--- config.mk ---
export PLATFORM = asap7
export DESIGN_NAME = debounce_scan_controller_flat
export DESIGN_NICKNAME = d
export VERILOG_FILES = /design/src/rtl/debounce_scan_controller_pkg.sv /design/src/rtl/debounce_scan_controller_if.sv /design/src/rtl/debounce_scan_controller_fifo.sv /design/src/rtl/debounce_scan_controller.sv /design/src/flat_wrapper.sv
export SDC_FILE = /design/constraint.sdc
export NUM_CORES = 1
export LEC_CHECK = 0
export BUFFER_PORTS_ARGS = -buffer_cell BUFx2_ASAP7_75t_R
export CORE_AREA = 1 1 12.5 12.7
export CORNER = BC
export DETAILED_ROUTE_END_ITERATION = 8
export DIE_AREA = 0 0 13.5 13.7
export GPL_TIMING_DRIVEN = 0
export PLACE_DENSITY = 0.81
export SYNTH_ARGS = -nofsm -noshare
export SYNTH_HDL_FRONTEND = slang
export SYNTH_SLANG_ARGS = --single-unit
--- constraint.sdc ---
# times in ps, capacitances in fF
create_clock -name Clock -period 425 [get_ports Clock]
set_clock_uncertainty 10 [all_clocks]
set_input_delay 42.5 -clock Clock [delete_from_list [all_inputs] [get_ports Clock]]
set_output_delay 42.5 -clock Clock [all_outputs]
set_load 5 [all_outputs]
--- src/rtl/debounce_scan_controller_pkg.sv ---
`default_nettype none
// ============================================================================
//  Module      : debounce_pkg
//  Description : Shared types and helpers for the time-shared debounce engine.
//                DEBOUNCE_TIMESTAMP_EN adds a 16-bit tick stamp to each event.
//  Revision    : 1.0 - initial release
// ============================================================================
package debounce_pkg;

    // Event channel field is sized for the largest supported channel count (32).
    localparam int c_MAX_CH_W = 5;

    typedef enum logic [0:0] {
        IDLE = 1'b0,
        SCAN = 1'b1
    } scan_state_t;

    typedef struct packed {
        logic [c_MAX_CH_W-1:0] channel;
        logic                  rise;
`ifdef DEBOUNCE_TIMESTAMP_EN
        logic [15:0]           tstamp;
`endif
    } event_t;

    // Clocks between scan ticks so DEPTH equal samples span the filter period.
    function automatic int prescale(input int filter_ns, input int clock_ns, input int depth);
        return filter_ns / clock_ns / (depth - 1);
    endfunction

endpackage
`default_nettype wire

--- src/rtl/debounce_scan_controller_if.sv ---
`default_nettype none
// ============================================================================
//  Module      : debounce_scan_controller_if
//  Description : Host-facing bundle: raw inputs, debounced levels, event
//                stream (valid/ready) and overflow status.
//                DEBOUNCE_TIMESTAMP_EN adds EventTime.
//  Revision    : 1.0 - initial release
// ============================================================================
interface debounce_scan_controller_if #(
    parameter int CHANNELS = 8
);
    localparam int c_CH_W = $clog2(CHANNELS);

    logic                Enable;
    logic [CHANNELS-1:0] I;
    logic [CHANNELS-1:0] O;
    logic                EventValid;
    logic                EventReady;
    logic [c_CH_W-1:0]   EventChannel;
    logic                EventRise;
    logic                Overflow;
    logic                ClearOverflow;
`ifdef DEBOUNCE_TIMESTAMP_EN
    logic [15:0]         EventTime;
`endif

    modport slave (
        input  Enable, I, EventReady, ClearOverflow,
        output O, EventValid, EventChannel, EventRise, Overflow
`ifdef DEBOUNCE_TIMESTAMP_EN
        , output EventTime
`endif
    );

    modport master (
        output Enable, I, EventReady, ClearOverflow,
        input  O, EventValid, EventChannel, EventRise, Overflow
`ifdef DEBOUNCE_TIMESTAMP_EN
        , input EventTime
`endif
    );

endinterface
`default_nettype wire

--- src/rtl/debounce_scan_controller_fifo.sv ---
`default_nettype none
// ============================================================================
//  Module      : debounce_event_fifo
//  Description : Single-clock event FIFO, push side with drop indication,
//                valid/ready pop side. A push into a full FIFO that is being
//                popped in the same cycle is accepted.
//  Revision    : 1.0 - initial release
// ============================================================================
module debounce_event_fifo
    import debounce_pkg::*;
#(
    parameter int FIFO_DEPTH = 8
) (
    input  wire logic   Clock,
    input  wire logic   nReset,
    input  wire logic   push_i,
    input  wire event_t push_data_i,
    output logic        drop_o,
    output logic        pop_valid_o,
    input  wire logic   pop_ready_i,
    output event_t      pop_data_o
);
    localparam int c_AW = $clog2(FIFO_DEPTH);

    if ((FIFO_DEPTH < 2) || ((1 << c_AW) != FIFO_DEPTH)) begin : g_depth_check
        $error("FIFO_DEPTH must be a power of two >= 2");
    end

    event_t          mem_q [FIFO_DEPTH];
    logic [c_AW:0]   wr_ptr_q, wr_ptr_d;
    logic [c_AW:0]   rd_ptr_q, rd_ptr_d;
    logic            empty, full, pop, push_ok;

    assign empty   = (wr_ptr_q == rd_ptr_q);
    assign full    = (wr_ptr_q[c_AW] != rd_ptr_q[c_AW]) &&
                     (wr_ptr_q[c_AW-1:0] == rd_ptr_q[c_AW-1:0]);
    assign pop     = !empty && pop_ready_i;
    assign push_ok = push_i && (!full || pop);

    assign drop_o      = push_i && full && !pop;
    assign pop_valid_o = !empty;
    assign pop_data_o  = mem_q[rd_ptr_q[c_AW-1:0]];

    // Pointer next-state; the extra MSB separates full from empty.
    always_comb begin
        wr_ptr_d = wr_ptr_q;
        rd_ptr_d = rd_ptr_q;
        if (push_ok) wr_ptr_d = wr_ptr_q + 1'b1;
        if (pop)     rd_ptr_d = rd_ptr_q + 1'b1;
    end

    // Pointer registers.
    always_ff @(posedge Clock or negedge nReset) begin
        if (!nReset) begin
            wr_ptr_q <= '0;
            rd_ptr_q <= '0;
        end else begin
            wr_ptr_q <= wr_ptr_d;
            rd_ptr_q <= rd_ptr_d;
        end
    end

    // Storage; contents are qualified by the pointers so no reset is needed.
    always_ff @(posedge Clock) begin
        if (push_ok) mem_q[wr_ptr_q[c_AW-1:0]] <= push_data_i;
    end

endmodule
`default_nettype wire

--- src/rtl/debounce_scan_controller.sv ---
`default_nettype none
// ============================================================================
//  Module      : debounce_scan_controller
//  Description : Time-shared debouncer. A prescaler tick starts a scan pass
//                that visits one channel per clock, shifts its history and
//                pushes level changes as events into a FIFO.
//                Optional macro DEBOUNCE_TIMESTAMP_EN stamps each event with a
//                16-bit tick count.
//  Revision    : 1.0 - initial release
// ============================================================================
module debounce_scan_controller
    import debounce_pkg::*;
#(
    parameter int CHANNELS         = 8,
    parameter int DEPTH            = 4,
    parameter int CLOCK_PERIOD_NS  = 20,
    parameter int FILTER_PERIOD_NS = 500_000,
    parameter int FIFO_DEPTH       = 8
) (
    input  wire logic                  Clock,
    input  wire logic                  nReset,
    debounce_scan_controller_if.slave  bus
);
    localparam int c_PRESCALE = prescale(FILTER_PERIOD_NS, CLOCK_PERIOD_NS, DEPTH);
    localparam int c_CH_W     = $clog2(CHANNELS);
    localparam int c_PS_W     = $clog2(c_PRESCALE);

    // A tick must never land inside a scan pass.
    if ((c_PRESCALE <= CHANNELS) || (DEPTH < 2) || (CHANNELS < 2) || (CHANNELS > 32))
    begin : g_param_check
        $error("Invalid parameters: need PRESCALE > CHANNELS, DEPTH >= 2, 2 <= CHANNELS <= 32");
    end

    logic [c_PS_W-1:0]   ps_q, ps_d;
    logic                tick;
    scan_state_t         state_q, state_d;
    logic [c_CH_W-1:0]   ch_q, ch_d;
    logic                visit;
    logic [DEPTH-1:0]    hist_q [CHANNELS];
    logic [CHANNELS-1:0] level_q;
    logic [DEPTH-1:0]    hnew;
    logic                fall_edge, rise_edge, push, drop;
    logic                overflow_q;
    logic                event_valid;
    event_t              push_data, head;
    logic                unused_head;

    // Prescaler next-state: free count while enabled, frozen otherwise.
    always_comb begin
        ps_d = ps_q;
        tick = 1'b0;
        if (bus.Enable) begin
            if (ps_q == c_PS_W'(c_PRESCALE - 1)) begin
                ps_d = '0;
                tick = 1'b1;
            end else begin
                ps_d = ps_q + 1'b1;
            end
        end
    end

    // Prescaler and scan FSM state registers.
    always_ff @(posedge Clock or negedge nReset) begin
        if (!nReset) begin
            ps_q    <= '0;
            state_q <= IDLE;
            ch_q    <= '0;
        end else begin
            ps_q    <= ps_d;
            state_q <= state_d;
            ch_q    <= ch_d;
        end
    end

    // Scan FSM: a tick starts a pass that runs to the last channel regardless of Enable.
    always_comb begin
        state_d = state_q;
        ch_d    = ch_q;
        visit   = 1'b0;
        case (state_q)
            IDLE: begin
                if (tick) begin
                    state_d = SCAN;
                    ch_d    = '0;
                end
            end
            SCAN: begin
                visit = 1'b1;
                if (ch_q == c_CH_W'(CHANNELS - 1)) state_d = IDLE;
                else                                ch_d    = ch_q + 1'b1;
            end
            default: state_d = IDLE;
        endcase
    end

    assign hnew      = {hist_q[ch_q][DEPTH-2:0], bus.I[ch_q]};
    assign fall_edge = visit && (hnew == '0) &&  level_q[ch_q];
    assign rise_edge = visit && (&hnew)      && !level_q[ch_q];
    assign push      = fall_edge || rise_edge;

    // History and debounced level of the visited channel; level follows DEPTH equal samples.
    always_ff @(posedge Clock or negedge nReset) begin
        if (!nReset) begin
            for (int k = 0; k < CHANNELS; k++) hist_q[k] <= '1;
            level_q <= '1;
        end else if (visit) begin
            hist_q[ch_q] <= hnew;
            if (fall_edge) level_q[ch_q] <= 1'b0;
            if (rise_edge) level_q[ch_q] <= 1'b1;
        end
    end

`ifdef DEBOUNCE_TIMESTAMP_EN
    logic [15:0] tick_count_q;

    // Free-running tick counter that stamps each event.
    always_ff @(posedge Clock or negedge nReset) begin
        if (!nReset)   tick_count_q <= '0;
        else if (tick) tick_count_q <= tick_count_q + 16'd1;
    end
`endif

    // Event record for the visited channel.
    always_comb begin
        push_data         = '0;
        push_data.channel = c_MAX_CH_W'(ch_q);
        push_data.rise    = rise_edge;
`ifdef DEBOUNCE_TIMESTAMP_EN
        push_data.tstamp  = tick_count_q;
`endif
    end

    debounce_event_fifo #(
        .FIFO_DEPTH (FIFO_DEPTH)
    ) u_fifo (
        .Clock       (Clock),
        .nReset      (nReset),
        .push_i      (push),
        .push_data_i (push_data),
        .drop_o      (drop),
        .pop_valid_o (event_valid),
        .pop_ready_i (bus.EventReady),
        .pop_data_o  (head)
    );

    // Sticky overflow; a drop in the same cycle wins over a clear.
    always_ff @(posedge Clock or negedge nReset) begin
        if (!nReset)                overflow_q <= 1'b0;
        else if (drop)              overflow_q <= 1'b1;
        else if (bus.ClearOverflow) overflow_q <= 1'b0;
    end

    // Upper channel bits beyond c_CH_W are always zero.
    assign unused_head = ^head.channel;

    assign bus.O            = level_q;
    assign bus.EventValid   = event_valid;
    assign bus.EventChannel = head.channel[c_CH_W-1:0];
    assign bus.EventRise    = head.rise;
    assign bus.Overflow     = overflow_q;
`ifdef DEBOUNCE_TIMESTAMP_EN
    assign bus.EventTime    = head.tstamp;
`endif

endmodule
`default_nettype wire

--- src/flat_wrapper.sv ---
// flat-port wrapper written by rule: the top's interface ports become plain ports
module debounce_scan_controller_flat import debounce_pkg::*;
#(
    parameter int CHANNELS         = 8,
    parameter int DEPTH            = 4,
    parameter int CLOCK_PERIOD_NS  = 20,
    parameter int FILTER_PERIOD_NS = 500_000,
    parameter int FIFO_DEPTH       = 8
)
  (Clock, nReset, bus_Enable, bus_I, bus_EventReady, bus_ClearOverflow, bus_O, bus_EventValid, bus_EventChannel, bus_EventRise, bus_Overflow);
  debounce_scan_controller_if #(.CHANNELS(CHANNELS)) bus_i ();
  input  wire logic Clock;
  input  wire logic nReset;
  input wire logic [$bits(bus_i.Enable)-1:0] bus_Enable;
  input wire logic [$bits(bus_i.I)-1:0] bus_I;
  input wire logic [$bits(bus_i.EventReady)-1:0] bus_EventReady;
  input wire logic [$bits(bus_i.ClearOverflow)-1:0] bus_ClearOverflow;
  output wire logic [$bits(bus_i.O)-1:0] bus_O;
  output wire logic [$bits(bus_i.EventValid)-1:0] bus_EventValid;
  output wire logic [$bits(bus_i.EventChannel)-1:0] bus_EventChannel;
  output wire logic [$bits(bus_i.EventRise)-1:0] bus_EventRise;
  output wire logic [$bits(bus_i.Overflow)-1:0] bus_Overflow;
  assign bus_i.Enable = bus_Enable;
  assign bus_i.I = bus_I;
  assign bus_i.EventReady = bus_EventReady;
  assign bus_i.ClearOverflow = bus_ClearOverflow;
  assign bus_O = bus_i.O;
  assign bus_EventValid = bus_i.EventValid;
  assign bus_EventChannel = bus_i.EventChannel;
  assign bus_EventRise = bus_i.EventRise;
  assign bus_Overflow = bus_i.Overflow;
  debounce_scan_controller #(.CHANNELS(CHANNELS), .DEPTH(DEPTH), .CLOCK_PERIOD_NS(CLOCK_PERIOD_NS), .FILTER_PERIOD_NS(FILTER_PERIOD_NS), .FIFO_DEPTH(FIFO_DEPTH)) u_core (.Clock(Clock), .nReset(nReset), .bus(bus_i));
endmodule
# After elaboration in Yosys (flattened, before gate mapping)
# Memory sizes are Yosys's and may differ from the RTL's.
# Index checks and enable logic that the tools add are counted.
[word_totals]
reg_bits = 67
ram_bits = 32
input_bits = 13
out_inout_bits = 14
elab_cells = 86
memories = 1
[op_classes]
add_sub_neg = 4
magnitude_cmp = 4
eq_ne = 7
mux = 29
bitwise = 5
reduce_logical = 21
[memory_table]
columns = ["name", "depth", "word_bits", "rd", "rd_ports_with_merged_regs", "wr", "line", "source"]
rows = [
  ["u_core.u_fifo.mem_q", 8, 4, 1, 0, 1, "debounce_scan_controller_fifo.sv:29", "event_t mem_q [FIFO_DEPTH];"],
]
[ops]
columns = ["cell", "n"]
rows = [
  ["bitwise mux 32 bit", 1],
  ["2-to-1 mux 8 bit", 3],
  ["adder 14 x 1 -> 14 bit (second input constant)", 1],
  ["equality test 14 bit (second input constant)", 1],
  ["2-to-1 mux 14 bit", 1],
  ["binary-select mux 4 bit (select 3 bit)", 1],
  ["demux 4 bit (select 3 bit)", 1],
  ["2-to-1 mux 1 bit", 12],
  ["2-to-1 mux 3 bit", 4],
  ["logical AND 1 bit", 11],
  ["adder 4 x 1 -> 4 bit (second input constant)", 2],
  ["bitwise AND 8 bit", 1],
  ["inverter 8 bit", 1],
  ["bitwise OR 8 bit", 1],
  ["binary-select mux 1 bit (select 3 bit)", 2],
  ["case mux 3 bit (2 select lines)", 1],
  ["equality test 4 bit", 1],
  [">= comparator 4 bit (second input constant)", 1],
  ["zero test 1 bit", 4],
  ["zero test 4 bit", 1],
  ["< comparator 3 x 4 -> 1 bit (second input constant)", 1],
  ["< comparator 4 x 1 -> 1 bit (second input constant)", 1],
  ["2-to-1 mux 4 bit", 1],
  ["inverter 3 -> 4 bit", 1],
  ["other kinds (14)", 15],
]

# Logic depth before layout (Yosys ltp)
# Gate-level depths: netlist of run 1.
[logic_depth]
depth_word = 11
depth_mapped = 10
depth_no_buf = 7

# Modules after synthesis
# Synthesis of run 1 repeated with hierarchy kept, for this count alone.
[hier_totals]
cells_unflattened = 638
hier_area_um2 = 84.783
[modules_own_cells]
columns = ["module", "n_inst", "cells_per_inst", "area_each_um2", "seq_area_each_um2"]
rows = [
  ["debounce_event_fifo", 1, 350, 43.667, 17.029],
  ["debounce_scan_controller", 1, 288, 41.116, 19.333],
]

# Least setup slack after synthesis of run 1
# No wires, ideal clock.
[synth_path]
path_kind = "flip-flop to flip-flop"
startpoint = "register u_core.ch_q[1]"
endpoint = "memory u_core.u_fifo.mem_q[3][0] (netlist bit)"
arrival_time_ps = 231.7
required_time_ps = 400.3
path_slack_ps = 168.5
path_stages_with_launch = 10
n_path_buf = 2
period_less_slack_ps = 256.5
path_cell_list = "DFFASRHQNx1 -> BUFx6f -> OR2x2 -> OA211x2 -> AOI21x1 -> OA211x2 -> AND5x2 -> BUFx3 -> OAI21x1 -> AOI21x1"
[synth_between]
elab_chain_cells = 11
[synth_rtl]
columns = ["element", "line", "source"]
rows = [
  ["start: declaration", "debounce_scan_controller.sv:37", "logic [c_CH_W-1:0] ch_q, ch_d;"],
  ["start signal: assignment", "debounce_scan_controller.sv:71", "ch_q <= ch_d;"],
  ["inverter 3 -> 4 bit (not written as such)", "debounce_scan_controller.sv:96", "assign hnew = {hist_q[ch_q][DEPTH-2:0], bus.I[ch_q]};"],
  ["binary-select mux 4 bit (select 3 bit)", "debounce_scan_controller.sv:96", ""],
  ["2-to-1 mux 3 bit (not written as such) (2 in series)", "debounce_scan_controller.sv:96", ""],
  ["zero test 4 bit or AND reduction 4 bit (tied branches)", "debounce_scan_controller.sv:97, debounce_scan_controller.sv:98", ""],
  ["logical AND 1 bit, on equally long branches (2 in series)", "debounce_scan_controller.sv:97, debounce_scan_controller.sv:98", ""],
  ["logical OR 1 bit", "debounce_scan_controller.sv:99", "assign push = fall_edge || rise_edge;"],
  ["logical AND 1 bit", "debounce_scan_controller_fifo.sv:38", "assign push_ok = push_i && (!full || pop);"],
  ["2-to-1 mux 1 bit", "debounce_scan_controller_fifo.sv:65", "if (push_ok) mem_q[wr_ptr_q[c_AW-1:0]] <= push_data_i;"],
  ["2-to-1 mux 1 bit (not written as such)", "debounce_scan_controller_fifo.sv:65", ""],
  ["end: declaration", "debounce_scan_controller_fifo.sv:29", ""],
]
# Several ways; a longest one is shown, not always the timed one. The select of a mux whose other input is x is not followed.

# Final worst setup path of run 1
[layout_path]
startpoint = "register u_core.ch_q[1]"
endpoint = "memory u_core.u_fifo.mem_q[5][3] (netlist bit)"
[layout_between]
elab_chain_cells = 11
[layout_rtl]
columns = ["element", "line"]
rows = [
  ["inverter 3 -> 4 bit (not written as such)", "debounce_scan_controller.sv:96"],
  ["binary-select mux 4 bit (select 3 bit)", "debounce_scan_controller.sv:96"],
  ["2-to-1 mux 3 bit (not written as such) (2 in series)", "debounce_scan_controller.sv:96"],
  ["zero test 4 bit or AND reduction 4 bit (tied branches)", "debounce_scan_controller.sv:97, debounce_scan_controller.sv:98"],
  ["logical AND 1 bit, on equally long branches (2 in series)", "debounce_scan_controller.sv:97, debounce_scan_controller.sv:98"],
  ["logical OR 1 bit *", "debounce_scan_controller.sv:99"],
  ["logical AND 1 bit *", "debounce_scan_controller_fifo.sv:38"],
  ["2-to-1 mux 1 bit *", "debounce_scan_controller_fifo.sv:65"],
  ["2-to-1 mux 1 bit (not written as such) *", "debounce_scan_controller_fifo.sv:65"],
]
# Mark *: on every way between the ends. The rest lies on a longest branch, timed or not. The select of a mux whose other input is x is not followed.

==> flow_metrics.env, run 1 <==
export IMPL_final_cell_area_um2=82.3
export IMPL_grt_pass1_wl_um=2190
export IMPL_drtAntennaViolNets=0
export IMPL_setup_viol=0
export IMPL_drc=0
export IMPL_grt_usage=0.0914
export IMPL_dp_hpwl_um=979
export IMPL_wl_um=1330
export IMPL_drt_iter0_drc=155
export IMPL_postCtsSetupBuffers=0
export IMPL_hp_class="input port to flop"
export IMPL_cts_root_buf="BUFx4"
export IMPL_synth_top_cell_by_area="DFFASRHQNx1"
export IMPL_switchingPower_uw=343
export IMPL_num_antenna_cells=0
export IMPL_clkPwrFrac=0.253
export IMPL_rsz0062_at_grt="false"
export IMPL_comb_power_share=0.374
export IMPL_synth_top_area_frac=0.307
export IMPL_clockBufferDepth=2
export IMPL_hold_viol_final=0
export IMPL_startpoint_type="flop"
export IMPL_netlist_area_um2=72.9
export IMPL_wl_per_cell_um=1.89
export IMPL_required_ps=454
export IMPL_core_um2=133
export IMPL_synth_seq_cells=91
export IMPL_path_clk_slew_ps=19
export IMPL_cts_resized=0
export IMPL_seq_area_frac_synth=0.435
export IMPL_critical_path_arrival_ps=312
export IMPL_dieArea_um2=185
export IMPL_async_flop_share=0.648
export IMPL_vias=5084
export IMPL_via_per_inst=7.23
export IMPL_synth_warnings=1
export IMPL_grt_pass1_vias=4567
export IMPL_switching_share=0.341
export IMPL_min_period_ps=283
export IMPL_rows=43
export IMPL_worst_slew_pin_slew_ps=255
export IMPL_numCtsBuffers=9
export IMPL_netlist_instances=516
export IMPL_cts_hold_buf=1
export IMPL_h_tree_depth=3
export IMPL_netlist_top_cells_area="DFFASRHQNx1, DFFHQNx1, OA211x2, AOI21x1, AO21x1"
export IMPL_start_util=0.549
export IMPL_ys_flop_type="DFFASRHQNx1"
export IMPL_slew_viol_final=0
export IMPL_leakage_uw=0.0481
export IMPL_first_pass_iters=3
export IMPL_place_gp_congestion=0.546
export IMPL_outcome="complete, no violations"
export IMPL_critPathKind="flop to flop"
export IMPL_io_pins=27
export IMPL_fmax_ghz=3.54
export IMPL_final_cell_mix="DFFASRHQNx1, TIEHIx1, BUFx2"
export IMPL_syn2layout_area_growth_pct=12.9
export IMPL_cts_tree="done"
export IMPL_placedInstanceArea_um2=79.9
export IMPL_clkLatencyLatePin_ps=50
export IMPL_syn_area_per_cell_um2=0.141
export IMPL_power_per_cell_area_nw_per_um2=12200
export IMPL_crit_fanout=10
export IMPL_die_x_um=13.5
export IMPL_fp_dieH_um=13.7
export IMPL_overflow=0
export IMPL_finalCritPeriodShare=0.665
export IMPL_pwr_share_seq=0.373
export IMPL_maxCapViolations=0
export IMPL_finish_net_count=625
export IMPL_port_buffers=26
export IMPL_grt_max_degree=60
export IMPL_drive_gt1_frac=0.339
export IMPL_endpoint_kind="flop"
export IMPL_cts_sinks=91
export IMPL_maxSlewHeadroom=0.204
export IMPL_internal_power_uw=664
export IMPL_final_setup_tns_ps=0
export IMPL_ir_worst_vdd_uv=5230
export IMPL_synth_cell_type_count=34
==> routing by layer <==
metal	wire, um	vias to the layer above	GRT usage
M1	-	1909	-
M2	480	2845	0.205
M3	700	296	0.190
M4	116	34	0.0220
M5	33	0	0.0287
M6	0	0	0
M7	0	-	0
==> synth_stat cells, drive strengths merged (15+ instances only) <==
cell,n
OA21,27
NAND2,32
OR3,15
AND2,27
AO21,45
AOI21,38
BUF,38
OAI21,17
OA211,43
DFFASRHQN,59
INV,47
NOR2,24
DFFHQN,32
==> through the flow <==
stage / util / power (uW) / setup WS (ps) / instances / hold slack, ps
3_5_place_dp: 0.601 / 762 / 145 / 686 / 26.1
2_1_floorplan: - / 705 / 169 / 574 / 6.71
6_report: 0.620 / 1010 / 142 / 703 / 4.87
3_3_place_gp: 0.601 / 756 / 146 / 686 / 25.7
5_1_grt: 0.620 / 1040 / 136 / 703 / 2.84
4_1_cts: 0.620 / 1010 / 144 / 703 / 3.68
==> power groups by stage <==
stage	clock network [uW]	logic, uW	registers [uW]
2_1_floorplan	0	324	381
3_3_place_gp	0	372	384
3_5_place_dp	0	377	385
4_1_cts	255	377	376
5_1_grt	266	392	378
6_report	255	377	375
==> cell families (layout without fill, tap and decap cells) <==
family                    Yosys count  count (layout)  synth area share
buffers and inverters              85             128            0.0728
xor gates and xnor gates           18              18            0.0396
DFF                                91              91             0.435
and+or+nand+nor                   140             140             0.180
other                               1              59          0.000600
AOI/OAI and AO/OA                 181             181             0.272
==> flip-flops by register name (all words and copies together) (netlist names), 3 cells and up <==
register,flops
u_core.bus.O,8
u_core.ch_q,3
u_core.hist_q,24
u_core.ps_q,14
u_core.u_fifo.mem_q,32
u_core.u_fifo.rd_ptr_q,4
u_core.u_fifo.wr_ptr_q,4
==> layout make-up <==
type	instances	area, um^2
fillers	701	50.6
multi-input cells	339	35.9
flip-flops and latches	91	31.7
plain buffers	38	3.22
tie cells	59	2.58
well taps	86	2.51
clock buffers	14	2.27
inverters	47	2.08
repair buffers	27	1.97
clock inverters	2	0.117
==> worst max-delay path: stages, from the launching register on <==
cell	delay, ps
DFFASRHQNx1	53
INVx2	22
BUFx3	26
AO21x1	18
AOI211x1	17
AND2x2	28
AND5x2	32
BUFx3	25
OA211x2	27
AOI21x1	9
==> worst paths after layout <==
path	slack, ps	depth (start not counted)	end	from
min in group asynchronous	16	1	u_core.u_fifo.rd_ptr_q[0]	nReset
max reg2reg	142	9	u_core.u_fifo.mem_q[5][3]	u_core.ch_q[1]
max	142	9	u_core.u_fifo.mem_q[5][3]	u_core.ch_q[1]
min reg2reg	26	1	u_core.u_fifo.mem_q[6][2]	u_core.u_fifo.mem_q[6][2]
min	5	3	u_core.ps_q[0]	bus_Enable
max in group asynchronous	281	1	u_core.hist_q[16]	nReset
Power figures use the tool's default switching activity.
==> inputs of run 2 (changes only) <==
--- a/config.mk
+++ b/config.mk
@@ -6,12 +6,12 @@
 export NUM_CORES = 1
 export LEC_CHECK = 0
 export BUFFER_PORTS_ARGS = -buffer_cell BUFx2_ASAP7_75t_R
-export CORE_AREA = 1 1 12.5 12.7
+export CORE_AREA = 1 1 12.6 12.8
 export CORNER = BC
 export DETAILED_ROUTE_END_ITERATION = 8
-export DIE_AREA = 0 0 13.5 13.7
+export DIE_AREA = 0 0 13.6 13.8
 export GPL_TIMING_DRIVEN = 0
-export PLACE_DENSITY = 0.81
+export PLACE_DENSITY = 0.83
 export SYNTH_ARGS = -nofsm -noshare
 export SYNTH_HDL_FRONTEND = slang
 export SYNTH_SLANG_ARGS = --single-unit
==> constraint.sdc (replaced) <==
# times in ps, capacitances in fF
create_clock -name Clock -period 240 [get_ports Clock]
set_clock_uncertainty 10 [all_clocks]
set_input_delay 24 -clock Clock [delete_from_list [all_inputs] [get_ports Clock]]
set_output_delay 24 -clock Clock [all_outputs]
set_load 5 [all_outputs]
==> run 2 against run 1 <==
Net effect:
- the run now ends with negative setup slack unresolved
- clock-buffer cell count is the same
- combinational power grew 120%
- first-iteration DRC count shrank 28%
- sequential power grew 75%
- final cell count grew 5.7%
- sequential share of layout area shrank 2.4 points
- via count grew 5.2%
- utilization grew 3.4 points
- worst setup slack lost 170 ps
- global-route usage grew 0.67 points
- sequential cell count is the same
- critical path type unchanged
- critical endpoint is now u_core.bus.Overflow
- largest cell class unchanged
- largest power group unchanged
==> flow_metrics.env, run 2 (synthesis results as in run 1) <==
export IMPL_outcome="finished, violations left"
export IMPL_violations="negative setup slack"
export IMPL_setup_viol=49
export IMPL_wl_m2_um=504
export IMPL_n_fill_cell=643
export IMPL_comb_power_share=0.451
export IMPL_critical_path_arrival_ps=297
export IMPL_max_stage_delay_ps=45
export IMPL_crit_family="compound AO/OA/AOI/OAI gates"
export IMPL_fmax_ghz=3.69
export IMPL_wl_m4_um=143
export IMPL_clkPwrFrac=0.195
export IMPL_fp_dieH_um=13.8
export IMPL_via_per_inst=7.20
export IMPL_final_cell_mix="DFFASRHQNx1, TIEHIx1, BUFx2"
export IMPL_maxSlewHeadroom=0.232
export IMPL_switching_share=0.348
export IMPL_cp_num_buf_inv=3
export IMPL_io_pins=27
export IMPL_wl_um=1470
export IMPL_finish_net_count=665
export IMPL_grt_pass1_vias=4938
export IMPL_power_per_cell_area_nw_per_um2=21100
export IMPL_vias=5350
export IMPL_hold_viol_final=0
export IMPL_endpoint_kind="flop"
export IMPL_clockBufferDepth=2
export IMPL_final_setup_tns_ps=-1211
export IMPL_num_antenna_cells=0
export IMPL_crit_end="u_core.bus.Overflow"
export IMPL_drc=0
export IMPL_hold_slack_ps=1.59
export IMPL_drt_iter0_drc=111
export IMPL_critPathKind="flop to flop"
export IMPL_min_period_ps=271
export IMPL_crit_fanout=7
export IMPL_die_x_um=13.6
export IMPL_grt_usage=0.0982
export IMPL_largest_reg_flops=32
export IMPL_pwr_share_seq=0.354
export IMPL_cp_slowest_cell="DFFASRHQNx1"
export IMPL_crit_start="u_core.ch_q[1]"
export IMPL_overflow=0
export IMPL_ir_worst_vdd_uv=10400
export IMPL_leakage_uw=0.0541
export IMPL_core_um2=134
export IMPL_drtAntennaViolNets=0
export IMPL_wl_per_cell_um=1.98
export IMPL_hp_class="input port to flop"
export IMPL_start_util=0.544
export IMPL_maxCapViolations=0
export IMPL_worstPathCellList="BUFx3 -> BUFx6f -> OR2x2 -> OA211x2 -> AOI21x1 -> OA211x2 -> AND5x2 -> BUFx6f -> OA21x2 -> AO21x1"
export IMPL_finish_utilization=0.654
export IMPL_clkLatencyLatePin_ps=49
export IMPL_wl_m3_um=768
export IMPL_r2r_start="u_core.ch_q[1]"
export IMPL_grt_pass1_wl_um=2360
export IMPL_cts_sinks=91
export IMPL_h_tree_depth=3
export IMPL_numCtsBuffers=9
export IMPL_internal_power_uw=1210
export IMPL_first_pass_iters=4
export IMPL_port_buffers=26
export IMPL_cts_tree="done"
export IMPL_rr_worst_depth=10
export IMPL_ff2ff_setup_slack_ps=-31
export IMPL_syn2layout_area_growth_pct=20.3
export IMPL_switchingPower_uw=645
export IMPL_worst_slack_ps=-31.2
export IMPL_drive_gt1_frac=0.390
export IMPL_total_power_uw=1860
export IMPL_grt_max_degree=60
export IMPL_required_ps=266
export IMPL_place_gp_congestion=0.545
export IMPL_path_clk_slew_ps=22
export IMPL_dieArea_um2=188
export IMPL_worst_slew_pin_slew_ps=246
export IMPL_timing_rr_end="u_core.bus.Overflow"
export IMPL_rsz0062_at_grt="true"
export IMPL_cts_root_buf="BUFx4"
export IMPL_finalCritPeriodShare=1.13
export IMPL_slew_viol_final=0
export IMPL_startpoint_type="flop"
export IMPL_dp_hpwl_um=985
export IMPL_rows=43
export IMPL_path_depth=10
[run 2: worst min-delay path by stage]
stage	from	end	slack, ps	depth (start not counted)
global route	bus_ClearOverflow	u_core.bus.Overflow	0.8	5
finish	bus_Enable	u_core.ps_q[7]	2	5
detailed placement	u_core.u_fifo.mem_q[6][3]	u_core.u_fifo.mem_q[6][3]	26	1
CTS	bus_EventReady	u_core.u_fifo.rd_ptr_q[0]	0.03	4
global placement	u_core.u_fifo.mem_q[6][1]	u_core.u_fifo.mem_q[6][1]	26	1
floorplan	nReset	u_core.bus.O[0]	-12	0
[run 2: tightest hold or removal path, stage by stage]
cell	delay [ps]
BUFx2	10
BUFx2	12
INVx1	13
AOI21x1	9
AOI21x1	6
[run 2: routing by layer]
layer  part of all wire  vias to the layer above  global-route usage
M5                0.037                        2              0.0388
M3                 0.52                      351               0.203
M2                 0.34                     2943               0.214
M6              0.00068                        0                   0
M4                0.097                       59              0.0246
M1                    -                     1995                   -
M7                    0                        -                   0
[run 2: cell type report]
| class | instances | area, um^2 | area share |
|---|---|---|---|
| inverter | 47 | 2.25 | 0.0256 |
| sequential | 91 | 31.7 | 0.361 |
| buffer | 38 | 4.30 | 0.0490 |
| tap | 86 | 2.51 | 0.0286 |
| clock buffer | 14 | 1.65 | 0.0188 |
| timing repair buffer | 65 | 5.98 | 0.0681 |
| multi-input combinational | 341 | 36.6 | 0.417 |
| tie | 59 | 2.58 | 0.0294 |
| clock inverter | 2 | 0.146 | 0.00166 |
[run 2: per-stage QoR]
| stage | area, um^2 | cells | setup WS (ps) |
|---|---|---|---|
| 2_1_floorplan | 75.7 | 574 | -14.0 |
| 6_report | 87.7 | 743 | -31.2 |
| 5_1_grt | 87.7 | 743 | -33.5 |
| 4_1_cts | 86.9 | 734 | -27.8 |
| 3_3_place_gp | 80.1 | 686 | -32.7 |
| 3_5_place_dp | 80.1 | 686 | -33.6 |
[run 2: what timing repair did]
item | 4_1_cts | 5_1_grt
endpoints found under the hold margin | 5 | 4
cloned | 7 | 1
endpoints found under the setup margin | 50 | 50
resized for setup | 62 | 4
hold buffers | 5 | 2
pin swaps | 24 | 14
setup buffers | 20 | 7
[run 2: power groups by stage]
stage | Combinational, uW | Clock [uW] | Sequential [uW]
after floorplan | 575 | 0 | 674
after global placement | 658 | 0 | 681
after detailed placement | 668 | 0 | 683
after CTS | 825 | 363 | 657
after global routing | 868 | 379 | 662
final | 837 | 361 | 657
==> inputs of run 3 (changes only) <==
--- a/config.mk
+++ b/config.mk
@@ -5,13 +5,13 @@
 export SDC_FILE = /design/constraint.sdc
 export NUM_CORES = 1
 export LEC_CHECK = 0
-export BUFFER_PORTS_ARGS = -buffer_cell BUFx2_ASAP7_75t_R
-export CORE_AREA = 1 1 12.6 12.8
+export CORE_AREA = 1 1 12.5 12.7
 export CORNER = BC
 export DETAILED_ROUTE_END_ITERATION = 8
-export DIE_AREA = 0 0 13.6 13.8
+export DIE_AREA = 0 0 13.5 13.7
+export DONT_BUFFER_PORTS = 1
 export GPL_TIMING_DRIVEN = 0
-export PLACE_DENSITY = 0.83
+export PLACE_DENSITY = 0.82
 export SYNTH_ARGS = -nofsm -noshare
 export SYNTH_HDL_FRONTEND = slang
 export SYNTH_SLANG_ARGS = --single-unit
==> run 3 against run 2 <==
Net effect:
- the run still ends with negative setup slack unresolved
- utilization down 2.0 points
- via count is 4.8% lower
- sequential power barely moved
- die area decreased by 1.5%
- clock power down 2%
==> flow_metrics.env, run 3 (synthesis results as in run 1) <==
export IMPL_drt_iter0_drc=138
export IMPL_dieArea_um2=185
export IMPL_via_per_inst=7.19
export IMPL_numCtsBuffers=9
export IMPL_cts_sinks=91
export IMPL_final_cell_mix="DFFASRHQNx1, TIEHIx1, AO21x1"
export IMPL_hold_viol_final=0
export IMPL_clkLatencyLatePin_ps=50
export IMPL_multi_input_comb_area_um2=36.6
export IMPL_regArea_um2=31.7
export IMPL_finish_net_count=631
export IMPL_start_util=0.549
export IMPL_die_x_um=13.5
export IMPL_path_clk_slew_ps=19
export IMPL_grt_pass1_vias=4728
export IMPL_final_setup_tns_ps=-969
export IMPL_dp_cells=660
export IMPL_ir_worst_vdd_uv=9820
export IMPL_wl_um=1460
export IMPL_pre_cts_ws_ps=-37.0
export IMPL_outcome="finished, violations left"
export IMPL_timing_rr_end="u_core.bus.Overflow"
export IMPL_r2r_start="u_core.ch_q[1]"
export IMPL_min_from="bus_Enable"
export IMPL_maxCapViolations=0
export IMPL_drive_gt1_frac=0.360
export IMPL_drtAntennaViolNets=0
export IMPL_fmax_ghz=3.75
export IMPL_grt_pass1_wl_um=2330
export IMPL_overflow=0
export IMPL_critPathKind="flop to flop"
export IMPL_total_power_uw=1740
export IMPL_cts_tree="done"
export IMPL_n_fill_cell=661
export IMPL_largest_reg_flops=32
export IMPL_grt_max_degree=60
export IMPL_critical_path_arrival_ps=293
export IMPL_setup_viol=45
export IMPL_min_to="u_core.ps_q[7]"
export IMPL_fp_dieH_um=13.7
export IMPL_crit_fanout=10
export IMPL_port_buffers=0
export IMPL_num_antenna_cells=0
export IMPL_syn2layout_area_growth_pct=15.5
export IMPL_rsz0062_at_grt="true"
export IMPL_holdPathStages=5
export IMPL_layout_cells_non_filler=709
export IMPL_first_pass_iters=4
export IMPL_place_gp_congestion=0.538
export IMPL_clockBufferDepth=2
export IMPL_h_tree_depth=3
export IMPL_required_ps=266
export IMPL_dp_hpwl_um=990
export IMPL_violations="negative setup slack"
export IMPL_cts_root_buf="BUFx4"
export IMPL_leakage_uw=0.0509
export IMPL_min_period_ps=267
export IMPL_vias=5095
export IMPL_power_per_cell_area_nw_per_um2=20600
export IMPL_rows=43
export IMPL_core_um2=133
export IMPL_startpoint_type="flop"
export IMPL_worst_slew_pin_slew_ps=245
export IMPL_wl_per_cell_um=2.05
export IMPL_grt_usage=0.0990
export IMPL_finalCritPeriodShare=1.11
export IMPL_io_pins=27
export IMPL_hp_class="input port to flop"
export IMPL_endpoint_kind="flop"
export IMPL_drc=0
export IMPL_ff2ff_setup_slack_ps=-27
export IMPL_rr_worst_depth=10
export IMPL_slew_viol_final=0
export IMPL_worst_slack_ps=-26.9
export IMPL_maxSlewHeadroom=0.234
## run 3: cell count changes in the layout (fill, tap and decap cells not counted), sizes merged
cell	change
BUF	-35
INV	+1
## run 3: power breakdown
part / internal [uW] / switching (uW) / total, uW
Clock: 161 / 193 / 353
Combinational: 360 / 369 / 729
Sequential: 595 / 62.8 / 657
## run 3: critical path, stage by stage, from the launching register on
cell,delay (ps)
DFFASRHQNx1,41
BUFx3,19
BUFx6f,16
BUFx4,21
AND4x1,24
AOI211x1,11
AO221x2,37
NOR3x2,19
BUFx6f,21
OA21x2,18
AO21x1,11
## run 3: how the worst max path moves through the flow
stage,endpoint,slack (ps),cells past startpoint,from
floorplan,u_core.u_fifo.mem_q[1][0],-14,9,u_core.ch_q[1]
global placement,u_core.u_fifo.mem_q[7][3],-36,10,u_core.ch_q[1]
detailed placement,u_core.u_fifo.mem_q[7][3],-37,10,u_core.ch_q[1]
CTS,u_core.bus.Overflow,-23,10,u_core.ch_q[1]
global route,u_core.u_fifo.mem_q[5][0],-34,10,u_core.ch_q[1]
finish,u_core.bus.Overflow,-27,10,u_core.ch_q[1]
## run 3: what timing repair did
action                     4_1_cts  5_1_grt
hold buffers                    12        1
setup endpoints to repair       51       50
setup buffers                   10        3
hold endpoints to repair        68        1
cloned                           6        1
pin swaps                        6       11
resized for setup               29       13
## run 3: through the flow
stage	hold slack (ps)	util	area, um^2
6_report	2.03	0.634	84.3
5_1_grt	1.65	0.634	84.3
4_1_cts	0.108	0.626	83.2
3_5_place_dp	-1.65	0.589	78.2
3_3_place_gp	0.457	0.589	78.2
2_1_floorplan	-11.8	-	75.7
## run 3: area by class of cell
cell class | count | area share
tie | 59 | 0.0306
clock buffer | 13 | 0.0180
sequential | 91 | 0.376
timing repair buffer | 31 | 0.0318
buffer | 38 | 0.0510
clock inverter | 3 | 0.00277
inverter | 47 | 0.0258
tap | 86 | 0.0298
multi-input combinational | 341 | 0.434
## run 3: metal layers
layer / track usage / routed length (um)
M2: 0.208 / 485
M3: 0.219 / 797
M4: 0.0194 / 131
M5: 0.0333 / 41
M6: 0 / 0
M7: 0 / 0
